### config.mk
export PLATFORM = ihp-sg13g2
export DESIGN_NAME = program_loader
export DESIGN_NICKNAME = d
export VERILOG_FILES = /design/src/rtl/program_loader.sv
export SDC_FILE = /design/constraint.sdc
export NUM_CORES = 1
export LEC_CHECK = 0
export ABC_AREA = 1
export ABC_CLOCK_PERIOD_IN_PS = 2400
export BUFFER_PORTS_ARGS = -buffer_cell sg13g2_buf_2
export CORE_MARGIN = 20
export CORE_UTILIZATION = 35
export CTS_CLUSTER_SIZE = 7
export DETAILED_ROUTE_END_ITERATION = 12
export HOLD_SLACK_MARGIN = 0.1
export SYNTH_ARGS = -nofsm -noshare
export SYNTH_HDL_FRONTEND = slang
export SYNTH_SLANG_ARGS = --single-unit
### constraint.sdc
create_clock -name clk -period 2.4 [get_ports clk]
set_input_delay 0.48 -clock clk [delete_from_list [all_inputs] [get_ports clk]]
set_output_delay 0.48 -clock clk [all_outputs]
set_load 0.05 [all_outputs]
### src/rtl/program_loader.sv
// Streams a length-prefixed program into the CPU's program store, zero-fills the tail, and
// gates cpu_run until a load validates. Optional checksum byte: define PROGRAM_LOADER_CHECKSUM_EN.
module program_loader #(
  parameter int ADDR_W = 4,
  parameter int DATA_W = 8
) (
  input  logic              clk,
  input  logic              reset,
  input  logic              start,
  input  logic              in_valid,
  input  logic [7:0]        in_data,
  output logic              in_ready,
  output logic              wr_en,
  output logic [ADDR_W-1:0] wr_addr,
  output logic [DATA_W-1:0] wr_data,
  output logic              busy,
  output logic              done,
  output logic              error,
  output logic              cpu_run
);

  localparam int              DEPTH   = 1 << ADDR_W;
  localparam logic [8:0]      DEPTH9  = 9'(DEPTH);
  localparam logic [ADDR_W:0] DEPTH_C = {1'b1, {ADDR_W{1'b0}}};
  localparam logic [ADDR_W:0] ONE     = {{ADDR_W{1'b0}}, 1'b1};

  typedef enum logic [2:0] {
    S_IDLE,
    S_LEN,
    S_DATA,
`ifdef PROGRAM_LOADER_CHECKSUM_EN
    S_CSUM,
`endif
    S_FILL,
    S_DONE,
    S_ERROR
  } state_t;

  typedef struct packed {
    logic              en;
    logic [ADDR_W-1:0] addr;
    logic [DATA_W-1:0] data;
  } wr_req_t;

  state_t          state;
  wr_req_t         wr;
  // One extra bit so a full-depth program does not wrap the counter back to 0.
  logic [ADDR_W:0] cnt;
  logic [ADDR_W:0] len;
`ifdef PROGRAM_LOADER_CHECKSUM_EN
  logic [7:0]      csum;
`endif
  logic            accept;

  assign accept = in_valid && in_ready;

  always_ff @(posedge clk or posedge reset) begin
    if (reset) begin
      state <= S_IDLE;
      wr    <= '0;
      cnt   <= '0;
      len   <= '0;
`ifdef PROGRAM_LOADER_CHECKSUM_EN
      csum  <= '0;
`endif
    end else begin
      wr.en <= 1'b0;
      case (state)
        S_IDLE, S_DONE, S_ERROR: begin
          if (start) begin
            state <= S_LEN;
            cnt   <= '0;
`ifdef PROGRAM_LOADER_CHECKSUM_EN
            csum  <= '0;
`endif
          end
        end
        S_LEN: begin
          if (accept) begin
            if (in_data == 8'd0 || {1'b0, in_data} > DEPTH9) begin
              state <= S_ERROR;
            end else begin
              len   <= in_data[ADDR_W:0];
              state <= S_DATA;
            end
          end
        end
        S_DATA: begin
          if (accept) begin
            wr.en   <= 1'b1;
            wr.addr <= cnt[ADDR_W-1:0];
            wr.data <= DATA_W'(in_data);
            cnt     <= cnt + ONE;
`ifdef PROGRAM_LOADER_CHECKSUM_EN
            csum    <= csum + in_data;
            if (cnt + ONE == len) state <= S_CSUM;
`else
            if (cnt + ONE == len) state <= (len == DEPTH_C) ? S_DONE : S_FILL;
`endif
          end
        end
`ifdef PROGRAM_LOADER_CHECKSUM_EN
        S_CSUM: begin
          if (accept) begin
            if (in_data != csum) begin
              state <= S_ERROR;
            end else if (len == DEPTH_C) begin
              state <= S_DONE;
            end else begin
              // First fill write goes out alongside the checksum acceptance.
              wr.en   <= 1'b1;
              wr.addr <= cnt[ADDR_W-1:0];
              wr.data <= '0;
              cnt     <= cnt + ONE;
              state   <= S_FILL;
            end
          end
        end
`endif
        S_FILL: begin
          if (cnt == DEPTH_C) begin
            state <= S_DONE;
          end else begin
            wr.en   <= 1'b1;
            wr.addr <= cnt[ADDR_W-1:0];
            wr.data <= '0;
            cnt     <= cnt + ONE;
          end
        end
        default: state <= S_IDLE;
      endcase
    end
  end

  always_comb begin
    in_ready = 1'b0;
    busy     = 1'b0;
    case (state)
      S_LEN, S_DATA: begin
        in_ready = 1'b1;
        busy     = 1'b1;
      end
`ifdef PROGRAM_LOADER_CHECKSUM_EN
      S_CSUM: begin
        in_ready = 1'b1;
        busy     = 1'b1;
      end
`endif
      S_FILL:  busy = 1'b1;
      default: ;
    endcase
  end

  assign done    = (state == S_DONE);
  assign cpu_run = (state == S_DONE);
  assign error   = (state == S_ERROR);
  assign wr_en   = wr.en;
  assign wr_addr = wr.addr;
  assign wr_data = wr.data;

endmodule

Yosys cells after proc, flatten, opt, wreduce, memory -nomap -nowiden

Index checks and enable logic that the tools add are counted.

Register bits after elaboration: 26
Bits of input ports: 12

$add $sub $neg: 1
Order comparisons: 1
Eq/ne operators: 14
Muxes and demuxes: 17
Bitwise logic cells: 1
Reductions and logical operators: 13

Operators with widths:

| operator            | count |
|---|---|
| $mux 13             | 2 |
| $pmux 13 s2         | 1 |
| $mux 3              | 7 |
| $mux 5              | 3 |
| $pmux 5 s3          | 1 |
| $ne 2x2->1 const B  | 6 |
| $pmux 3 s4          | 1 |
| $eq 5x5->1 const B  | 2 |
| $gt 8x5->1 const B  | 1 |
| $logic_not 8->1     | 1 |
| $eq 3x2->1 const B  | 2 |
| $eq 3x3->1 const B  | 2 |
| $reduce_and 3->1    | 2 |
| $reduce_or 3->1     | 2 |
| $add 5x1->5 const B | 1 |
| $eq 5x5->1          | 1 |
| $reduce_and 5->1    | 1 |
| $reduce_and 4->1    | 1 |
| $eq 3x1->1 const B  | 1 |
| $logic_not 3->1     | 1 |
| $reduce_bool 3->1   | 1 |
| $mux 1              | 2 |
| $reduce_bool 2->1   | 1 |
| $reduce_or 2->1     | 1 |
| other kinds (3)     | 3 |

Depth between registers and ports, before layout

Gate-level depths: netlist (run 1).

Word-level depth: 6
Mapped depth: 12
Mapped depth without buffers: 12

Least setup slack after synthesis (run 1)

No wires, ideal clock.

Path kind: register to output
From: reg state[2]
To: out done
Arrival time: 1101 ps
Setup slack: 819 ps
Cell stages (with the launch flop): 4
Path buffers: 1
Path through: dfrbpq_1 inv_1 nor3_1 buf_1

Cells in the longest elaborated chain, start to end: 1

Ends and longest elaborated chain:

| what                     | line | source |
|---|---|---|
| start: declaration       | 45   | `state_t state;` |
| start signal: assignment | 98   | `if (cnt + ONE == len) state <= (len == DEPTH_C) ? S_DONE : S_FILL;` |
| $eq 3x3->1               | -    |  |
| end: declaration         | 17   | `output logic done,` |

No other way between the ends.

Worst setup path in the final report (run 1)

From: reg state[1]
To: out in_ready

Cells in the longest elaborated chain, start to end: 3
Elaborated cells between the ends (all ways): 4

Ends and longest elaborated chain:

| what                                            | line | source |
|---|---|---|
| $eq 3x1->1 / $eq 3x2->1 (equally long branches) | 138  | `case (state)` |
| $reduce_or 2->1 (*)                             | 138  |  |
| $mux 1 (*)                                      | 138  |  |
| end: declaration                                | 12   | `output logic in_ready,` |

Every way passes the cells marked *; elsewhere a longest branch is shown, timed or not.

==> impl_results.md, run 1 <==
* Post-synthesis simple-gate area fraction at 28.8%
* Crit path kind: register to primary output
* MaxCap Viol Count at 0
* Placer Congestion at 0.497
* Reg2Reg Setup Slack at 1.22 ns
* Yosys reg bits at 26
* Core footprint at 6630 um2
* Reg-to-Reg End: state[1]$_DFFE_PP0P_
* Hold WC Path Type: register to register
* DRC viols at 0
* Post-CTS Hold Fix Bufs at 0
* I/O pins at 30
* Crit path buf inv count at 3
* Peak supply drop at 4.38 mV
* Synthesized area at 2470 um2
* Total GRT Usage at 4.25%
* Clk_skew at 0.00486 ns
* Die W at 124 um
* Worst-Skew Late Latency at 0.20 ns
* Critical Path Most Common Cell: inv_2
* Sequential share of the synthesized area at 51.5%
* Combinational family with the most area after synthesis: simple AND/OR/NAND/NOR gates
* Post-DP Area at 2750 um2
* Final instance area at 2830 um2
* Starting Density at 37.3%
* Ant diodes at 0
* Commonest non-fill, non-tap cell in the layout: nand2_1
* Syn_area_per_cell at 14.2 um2
* Path depth of the worst reg2reg path at 11
* Share of cells above drive strength 1 at 21.0%
* Status: complete, no violations
* Syn nets at 186
* Largest net degree at the start of global routing at 9
* Syn Inst Count at 174
* Hpwl dp at 3540 um
* Relative slew margins at 91.0%
* Period utilisation layout at 57.9%
* IO Port Bufs at 29
* CTS Buf Count at 5
* P&R area growth vs syn at 14.5%
* Xor/xnor share of the synthesized area at 1.17%
* Hold path cells at 2
* Vias per cell at 5.28
* TritonCTS sink count at 26
* Die Footprint at 15400 um2
* Wire length on Metal2 at 2290 um
* Drt total wl at 4470 um
* Fin. Hold Viols at 0
* GRT overflow at 0
* Crit-path slowest cell: dfrbpq_1
* CP cell instances: inv_2 > nor2_2 > inv_2 > nand2_1 > and2_1 > buf_2
* F_max at 720 MHz
* Drt first pass iters at 4
* Max-fanout violation count at 0
* Via count at 1130
* CTS-repair resized insts at 0
* RSZ-0062 raised after global routing: false
* Setup TNS at 0 ns
* Max incr delay on CP at 0.25 ns
* Metal3 wire length at 2090 um
* Count of cell types in the netlist at 21
* CP Data Required Time at 1.92 ns
* Starting DRC count in detailed routing at 64
* CTS Buffer Depth at 2
* Worst-path clk slew at 0.05 ns
* Least-Margin Pin Slew at 0.226 ns
* Family with the most delay on the worst path: flip-flops
* TritonCTS clock tree: done
* Setup bufs post-CTS at 0
* Endpoint class of the critical path: primary output
* Post-route minimum period at 1.39 ns
* Final setup vio count at 0
* Post-synthesis compound-gate area fraction at 10.3%
* Power per cell area at 558 nW/um2
* Avg WL per Cell at 20.9 um
* Hold endpoint: wr_addr[0]$_DFFE_PP0P_
* First-pass GRT wire length at 7250 um
* Commonest non-fill, non-tap cells in the layout: 51 x nand2_1, 29 x buf_2, 27 x inv_1
* Clock Tree Root: buf_4
* Critical path startpoint category: register
* Via count of the first global-routing pass at 1200
* Power, Total at 0.00158 W
* Metal4 wire length at 88 um
* Initial antenna violation count at 0
* # rows at 21
* H-tree levels at 2
* Synth warn at 1
* Tapcells at 0
* Die Ht at 124 um
* Post-route ant nets at 0
* Max Transition Viols Final at 0
* Worst-path fanout max at 7
* Hold Startpoint: wr_addr[0]$_DFFE_PP0P_
* Leakage at 243 nW
* Mux share of post-synthesis cell area at 0%
* Reg-to-reg startpoint: cnt[0]$_DFFE_PP0P_
* Critical Path AT at 0.91 ns
* Fin nets at 226
[cells by family (layout without fill, tap and decap cells)]
family          count (synthesis)  in the layout
simple gates                   87             87
flops                          26             26
xor+xnor                        2              2
compound gates                 28             28
buf+inv                        31             71
[metal layers]
| metal | vias up | part of all wire [%] | global-route usage, % |
|---|---|---|---|
| Metal5 | - | 0 | 0 |
| Metal4 | 0 | 2.0 | 0 |
| Metal3 | 12 | 47 | 7.15 |
| Metal2 | 473 | 51 | 10.2 |
| Metal1 | 645 | - | - |
[worst max path at each step]
stage                         startpoint            endpoint  slack [ns]  depth (start not counted)
floorplan           state[2]$_DFFE_PP0P_                done        0.82                          3
global route        state[1]$_DFFE_PP0P_            in_ready        0.94                          6
finish              state[1]$_DFFE_PP0P_            in_ready        1.01                          6
detailed placement            in_data[3]  len[3]$_DFFE_PP0P_        0.87                          9
global placement              in_data[3]  len[2]$_DFFE_PP0P_        0.94                          9
CTS                 state[1]$_DFFE_PP0P_            in_ready        0.99                          6
[through the flow]
stage	worst slack, ns	std cells	util (%)	hold WS (ns)
after floorplan	0.819	174	-	0.277
after global placement	0.939	207	41.4	0.276
after detailed placement	0.869	207	41.4	0.280
after CTS	0.989	214	42.7	0.294
after global routing	0.936	214	42.7	0.314
final	1.01	214	42.7	0.289
[worst reg2reg max path: cells and delay by family, from the launching register on]
kind                      cells  stage delay [ns]
xor gates and xnor gates      1             0.10
DFF                           1             0.24
and+or+nand+nor              10             0.73
[registers in the layout (all words and copies together) (netlist names)]
signal and flops:
state 3, wr_data 8, len 5, cnt 5, wr_addr 4, wr_en 1
[cell type report]
class	count	area (um2)
fillers	448	3800
flip-flops and latches	26	1270
multi-input cells	117	998
repair buffers	36	314
inverters	28	161
clock buffers	5	72.6
clock inverters	2	10.9
[power by group]
| group | internal [W] | total [W] | switching [W] |
|---|---|---|---|
| logic | 0.000174 | 0.000550 | 0.000375 |
| registers | 0.000787 | 0.000857 | 0.0000702 |
| clock network | 0.0000796 | 0.000173 | 0.0000932 |
| total | 0.00104 | 0.00158 | 0.000539 |
[cell usage after synthesis (all sizes together)]
| cell type | count | share of area (%) |
|---|---|---|
| nand2 | 55 | 17 |
| inv | 28 | 6.5 |
| dfrbpq | 26 | 52 |
| o21ai | 22 | 8.1 |
| nand3 | 10 | 3.7 |
| nor2 | 8 | 2.9 |
| a21oi | 5 | 1.8 |
| nand2b | 5 | 1.8 |
| nor3 | 4 | 1.5 |
| buf | 3 | 1.6 |
| and2 | 2 | 0.73 |
| nand3b | 2 | 1.0 |
| xnor2 | 2 | 1.2 |
| a22oi | 1 | 0.44 |
| nor4 | 1 | 0.44 |
(Power assumes the default switching activity.)
==> inputs of run 2 (changes only) <==
Settings changed: ABC_CLOCK_PERIOD_IN_PS 2400 to 1320.
Clock period 2.4 ns to 1.32 ns, I/O delays scaled along.
==> impl_results.md, run 2 (synthesis gave the netlist of run 1 again) <==
* P&R area growth vs syn at 15.2%
* Starting DRC count in detailed routing at 43 (-33%)
* Hold WC Path Type: primary input to register
* Peak supply drop at 9.17 mV (+110%)
* Period utilisation layout at 92.3%
* Post-route minimum period at 1.22 ns
* Reg-to-reg startpoint: cnt[0]$_DFFE_PP0P_
* GRT overflow at 0 (unchanged)
* Starting Density at 37.3% (unchanged)
* Placer Congestion at 0.513 (+3.2%)
* Path depth of the worst reg2reg path at 7 (-4)
* Least-Margin Pin Slew at 0.231 ns (+0.00572 ns)
* IO Port Bufs at 29 (unchanged)
* Clock Tree Root: buf_4
* # rows at 21 (unchanged)
* Clk_skew at 0.00638 ns (+0.00152 ns)
* CP endpoint: in_ready
* Fin. Hold Viols at 0 (unchanged)
* CTS Buffer Depth at 2 (unchanged)
* Levels on crit path at 4 (-2)
* Critical Path AT at 0.95 ns (+0.04 ns)
* Share of cells above drive strength 1 at 23.4% (+2.3 points)
* Core footprint at 6630 um2 (unchanged)
* MaxCap Viol Count at 0 (unchanged)
* Die Ht at 124 um (unchanged)
* Crit path buf inv count at 1 (-2)
* Drt first pass iters at 4 (unchanged)
* Worst-path fanout max at 8 (+1)
* Hold slack final at 0.243 ns (-0.0462 ns)
* Power per cell area at 1020 nW/um2 (+82%)
* Post-route ant nets at 0 (unchanged)
* DRC viols at 0 (unchanged)
* Family with the most delay on the worst path: simple AND/OR/NAND/NOR gates
* H-tree levels at 2 (unchanged)
* TritonCTS sink count at 26 (unchanged)
* Final core utilization at 43.0% (+0.27 points)
* Leakage at 242 nW (-0.34%)
* Ant diodes at 0 (unchanged)
* Critical path startpoint category: register
* Reg-to-Reg End: cnt[3]$_DFFE_PP0P_
* I/O pins at 30 (unchanged)
* Max-fanout violation count at 0 (unchanged)
* Vias per cell at 5.42 (+2.7%)
* Crit-path slowest cell: dfrbpq_1
* F_max at 821 MHz
* Initial antenna violation count at 0 (unchanged)
* Reg2Reg Setup Slack at 0.17 ns (-1.05 ns)
* Die Footprint at 15400 um2 (unchanged)
* Worst-Skew Late Latency at 0.20 ns (about the same)
* Crit path kind: register to primary output
* Avg WL per Cell at 20.7 um (-0.85%)
* Setup TNS at 0 ns (unchanged)
* Commonest non-fill, non-tap cells in the layout: 49 x nand2_1, 31 x buf_2, 27 x inv_1
* Endpoint class of the critical path: primary output
* Final setup vio count at 0 (unchanged)
* RSZ-0062 raised after global routing: false
* Worst Setup SP: state[0]$_DFFE_PP0P_
* Relative slew margins at 90.8% (-0.23 points)
* Die W at 124 um (unchanged)
* CTS Buf Count at 5 (unchanged)
* Max incr delay on CP at 0.29 ns (+0.04 ns)
* Commonest non-fill, non-tap cell in the layout: nand2_1
* Max reg flops at 8 (unchanged)
* Max Transition Viols Final at 0 (unchanged)
* Setup bufs post-CTS at 0 (unchanged)
* Status: complete, no violations
* Worst-path clk slew at 0.05 ns (about the same)
* TritonCTS clock tree: done
* Hold Startpoint: in_data[6]
* CP Data Required Time at 1.06 ns (-0.86 ns)
* CP cell instances: nand2_1 > nand2_2 > and2_1 > buf_2
* Post-CTS Hold Fix Bufs at 0 (unchanged)
* First-pass GRT wire length at 7310 um (+0.80%)
* Fin nets at 226 (unchanged)
* Largest net degree at the start of global routing at 9 (unchanged)
* Total GRT Usage at 4.25% (unchanged)
* Drt total wl at 4430 um (-0.85%)
* CTS-repair resized insts at 0 (unchanged)
* Tapcells at 0 (unchanged)
* Via count of the first global-routing pass at 1254 (+4.5%)
* Via count at 1160 (+2.7%)
* Hpwl dp at 3530 um (-0.33%)
-- run 2: cell types whose count changed in the layout (fill, tap and decap cells not counted) --
cell / delta
nand2_1: -2
buf_1: -2
nor3_2: +1
buf_2: +2
nand2_2: +2
nor3_1: -1
-- run 2: worst register-to-register path, stage delays in order, from the launching register on --
cell,delay (ns)
dfrbpq_1,0.23
inv_1,0.07
nand2_1,0.10
o21ai_1,0.18
nand2_2,0.12
inv_4,0.05
nand2_1,0.14
o21ai_1,0.13
-- run 2: report_power, final --
| part | switching, W | total (W) | internal [W] |
|---|---|---|---|
| Clock | 0.000173 | 0.000318 | 0.000145 |
| Combinational | 0.000686 | 0.00101 | 0.000322 |
| Sequential | 0.000136 | 0.00157 | 0.00143 |
| Total | 0.000995 | 0.00289 | 0.00190 |
-- run 2: how the worst min path moves through the flow --
| stage | depth (start not counted) | to |
|---|---|---|
| floorplan | 2 | wr_addr[2]$_DFFE_PP0P_ |
| global placement | 2 | wr_data[3]$_DFFE_PP0P_ |
| CTS | 3 | wr_data[6]$_DFFE_PP0P_ |
| global route | 3 | wr_data[7]$_DFFE_PP0P_ |
| finish | 3 | wr_data[6]$_DFFE_PP0P_ |
| detailed placement | 2 | wr_addr[0]$_DFFE_PP0P_ |
-- run 2: through the flow --
step           std cells  setup WS (ns)  power, W  cell area [um2]
2_1_floorplan        174         0.0964   0.00231             2480
3_3_place_gp         207          0.108   0.00260             2760
3_5_place_dp         207         0.0242   0.00260             2760
4_1_cts              214         0.0927   0.00292             2840
5_1_grt              214         0.0182   0.00306             2850
6_report             214          0.102   0.00289             2850
-- run 2: cell type report --
class / count / area (um2)
flip-flops and latches: 26 / 1270
repair buffers: 36 / 318
inverters: 28 / 161
clock buffers: 5 / 72.6
fillers: 438 / 3780
clock inverters: 2 / 10.9
multi-input cells: 117 / 1010
-- run 2: metal layers --
metal / wire length [um] / GRT usage, % / up-vias
Metal5: 0 / 0 / -
Metal4: 18 / 0 / 0
Metal3: 2260 / 7.79 / 4
Metal2: 2150 / 9.35 / 506
Metal1: - / - / 650
==> inputs of run 3 (changes only) <==
Settings changed: CORE_UTILIZATION 35 to 54, PLACE_DENSITY set to 0.8.
==> impl_results.md, run 3 (synthesis gave the netlist of run 1 again) <==
* CTS Buf Count at 5 (unchanged)
* CTS Buffer Depth at 2 (unchanged)
* First-pass GRT wire length at 7310 um (unchanged)
* Die Ht at 108 um (-13%)
* Critical path startpoint category: register
* Status: complete, no violations
* Via count at 1247 (+7.5%)
* Area of the multi-input gates at 1010 um2 (unchanged)
* Crit path kind: register to primary output
* Fill count at 233 (-47%)
* Die Footprint at 11600 um2 (-25%)
* Top Layer Used: Metal4
* Commonest non-fill, non-tap cells in the layout: 49 x nand2_1, 34 x buf_2, 27 x inv_1
* FF+latch area at 1270 um2 (unchanged)
* Total GRT Usage at 5.77% (+1.5 points)
* Hold path cells at 3 (unchanged)
* Hpwl dp at 3700 um (+5.1%)
* Share of cells above drive strength 1 at 22.2% (-1.1 points)
* Wire length on Metal2 at 2420 um (+12%)
* Final setup vio count at 0 (unchanged)
* Starting Density at 57.3% (+20 points)
* Critical Path AT at 0.94 ns (about the same)
* Clock Tree Root: buf_2
* Worst-path clk slew at 0.07 ns (+0.02 ns)
* DRC viols at 0 (unchanged)
* I/O pins at 30 (unchanged)
* Leakage at 106 nW (-56%)
* Post-route ant nets at 0 (unchanged)
* Max-fanout violation count at 0 (unchanged)
* Max reg flops at 8 (unchanged)
* Reg-to-reg startpoint: cnt[0]$_DFFE_PP0P_
* Setup TNS at 0 ns (unchanged)
* Core footprint at 4320 um2 (-35%)
* Endpoint class of the critical path: primary output
* Clk_skew at 0.00300 ns (-0.00337 ns)
* Period utilisation layout at 91.0% (-1.3 points)
* Fin nets at 228 (+0.88%)
* Power per cell area at 999 nW/um2 (-1.6%)
* Tapcells at 0 (unchanged)
* H-tree levels at 2 (unchanged)
* Avg WL per Cell at 20.8 um (+0.37%)
* MaxCap Viol Count at 0 (unchanged)
* Fin. Hold Viols at 0 (unchanged)
* Starting DRC count in detailed routing at 86 (+100%)
* Reg2Reg Setup Slack at 0.13 ns (-0.04 ns)
* Placer Congestion at 0.548 (+6.9%)
* CP Data Required Time at 1.06 ns (about the same)
* Setup bufs post-CTS at 0 (unchanged)
* Worst-Skew Late Latency at 0.21 ns (about the same)
* TritonCTS sink count at 26 (unchanged)
* Largest net degree at the start of global routing at 9 (unchanged)
* Path depth of the worst reg2reg path at 8 (+1)
* IO Port Bufs at 29 (unchanged)
* Final instance area at 2830 um2 (-0.57%)
* TritonCTS clock tree: done
* Relative slew margins at 91.0% (+0.21 points)
* Worst-path fanout max at 4 (-4)
* # rows at 17 (-19%)
* GRT overflow at 0 (unchanged)
* Hold endpoint: wr_data[6]$_DFFE_PP0P_
* Metal4 wire length at 119 um (+560%)
* Initial antenna violation count at 0 (unchanged)
* Max Transition Viols Final at 0 (unchanged)
* Post-DP Area at 2770 um2 (+0.46%)
* Hold WC Path Type: primary input to register
* Drt first pass iters at 4 (unchanged)
* Die W at 108 um (-13%)
* Peak supply drop at 9.95 mV (+8.5%)
* Least-Margin Pin Slew at 0.226 ns (-0.00521 ns)
* Vias per cell at 5.77 (+6.5%)
* Ant diodes at 0 (unchanged)
* Drt total wl at 4490 um (+1.3%)
* Reg-to-Reg End: wr_data[3]$_DFFE_PP0P_
* Commonest non-fill, non-tap cell in the layout: nand2_1
* Metal3 wire length at 1950 um (-14%)
* RSZ-0062 raised after global routing: false
* P&R area growth vs syn at 14.5%
* Hold Startpoint: in_data[6]
* F_max at 833 MHz (+1.4%)
* Post-route minimum period at 1.20 ns (-0.0172 ns)
* Via count of the first global-routing pass at 1219 (-2.8%)
==> run 3: cell types whose count changed in the layout (fill, tap and decap cells not counted) <==
| cell | before | now |
|---|---|---|
| buf_4 | 5 | 0 |
| buf_1 | 5 | 9 |
| buf_2 | 31 | 34 |
==> run 3: power breakdown <==
group          switching (W)  internal [W]
registers           0.000138       0.00142
clock network       0.000161     0.0000808
logic               0.000705      0.000321
total                0.00100       0.00182
==> run 3: critical path: stages, from the launching register on <==
cell	delay (ns)
dfrbpq_1	0.23
inv_1	0.10
nand2_1	0.10
nand2_2	0.06
and2_1	0.10
buf_2	0.15
==> run 3: metrics by stage <==
stage	setup WS, ns	instances	utilization (%)	power (W)	hold WS (ns)
4_1_cts	0.107	216	65.5	0.00284	0.231
2_1_floorplan	0.0964	174	-	0.00231	0.277
3_5_place_dp	0.0779	209	64.2	0.00261	0.284
6_report	0.119	216	65.6	0.00283	0.240
5_1_grt	0.0198	216	65.6	0.00297	0.218
3_3_place_gp	0.145	209	64.2	0.00257	0.275
==> run 3: worst max path at each step <==
stage | startpoint | to | slack, ns
6_report | state[2]$_DFFE_PP0P_ | in_ready | 0.12
5_1_grt | cnt[0]$_DFFE_PP0P_ | wr_data[4]$_DFFE_PP0P_ | 0.02
4_1_cts | cnt[0]$_DFFE_PP0P_ | state[1]$_DFFE_PP0P_ | 0.11
3_5_place_dp | in_data[3] | len[3]$_DFFE_PP0P_ | 0.08
3_3_place_gp | in_data[3] | len[4]$_DFFE_PP0P_ | 0.14
2_1_floorplan | state[2]$_DFFE_PP0P_ | state[0]$_DFFE_PP0P_ | 0.1
==> run 3: layer usage <==
metal | GRT usage (%) | up-vias
Metal4 | 0.0862 | 0
Metal2 | 15.0 | 562
Metal3 | 8.81 | 35
Metal5 | 0 | -
Metal1 | - | 650
==> run 3: final cells by class <==
cell class                 count  share of cell area (%)
inverter                      28                    5.70
multi-input combinational    117                    35.7
timing repair buffer          38                    11.6
sequential                    26                    45.0
clock buffer                   5                    1.60
clock inverter                 2                   0.384
==> run 3: repair_timing <==
item,CTS,global route
resized for setup,0,1
endpoints found under the setup margin,0,3
hold buffers,0,0
endpoints found under the hold margin,0,0
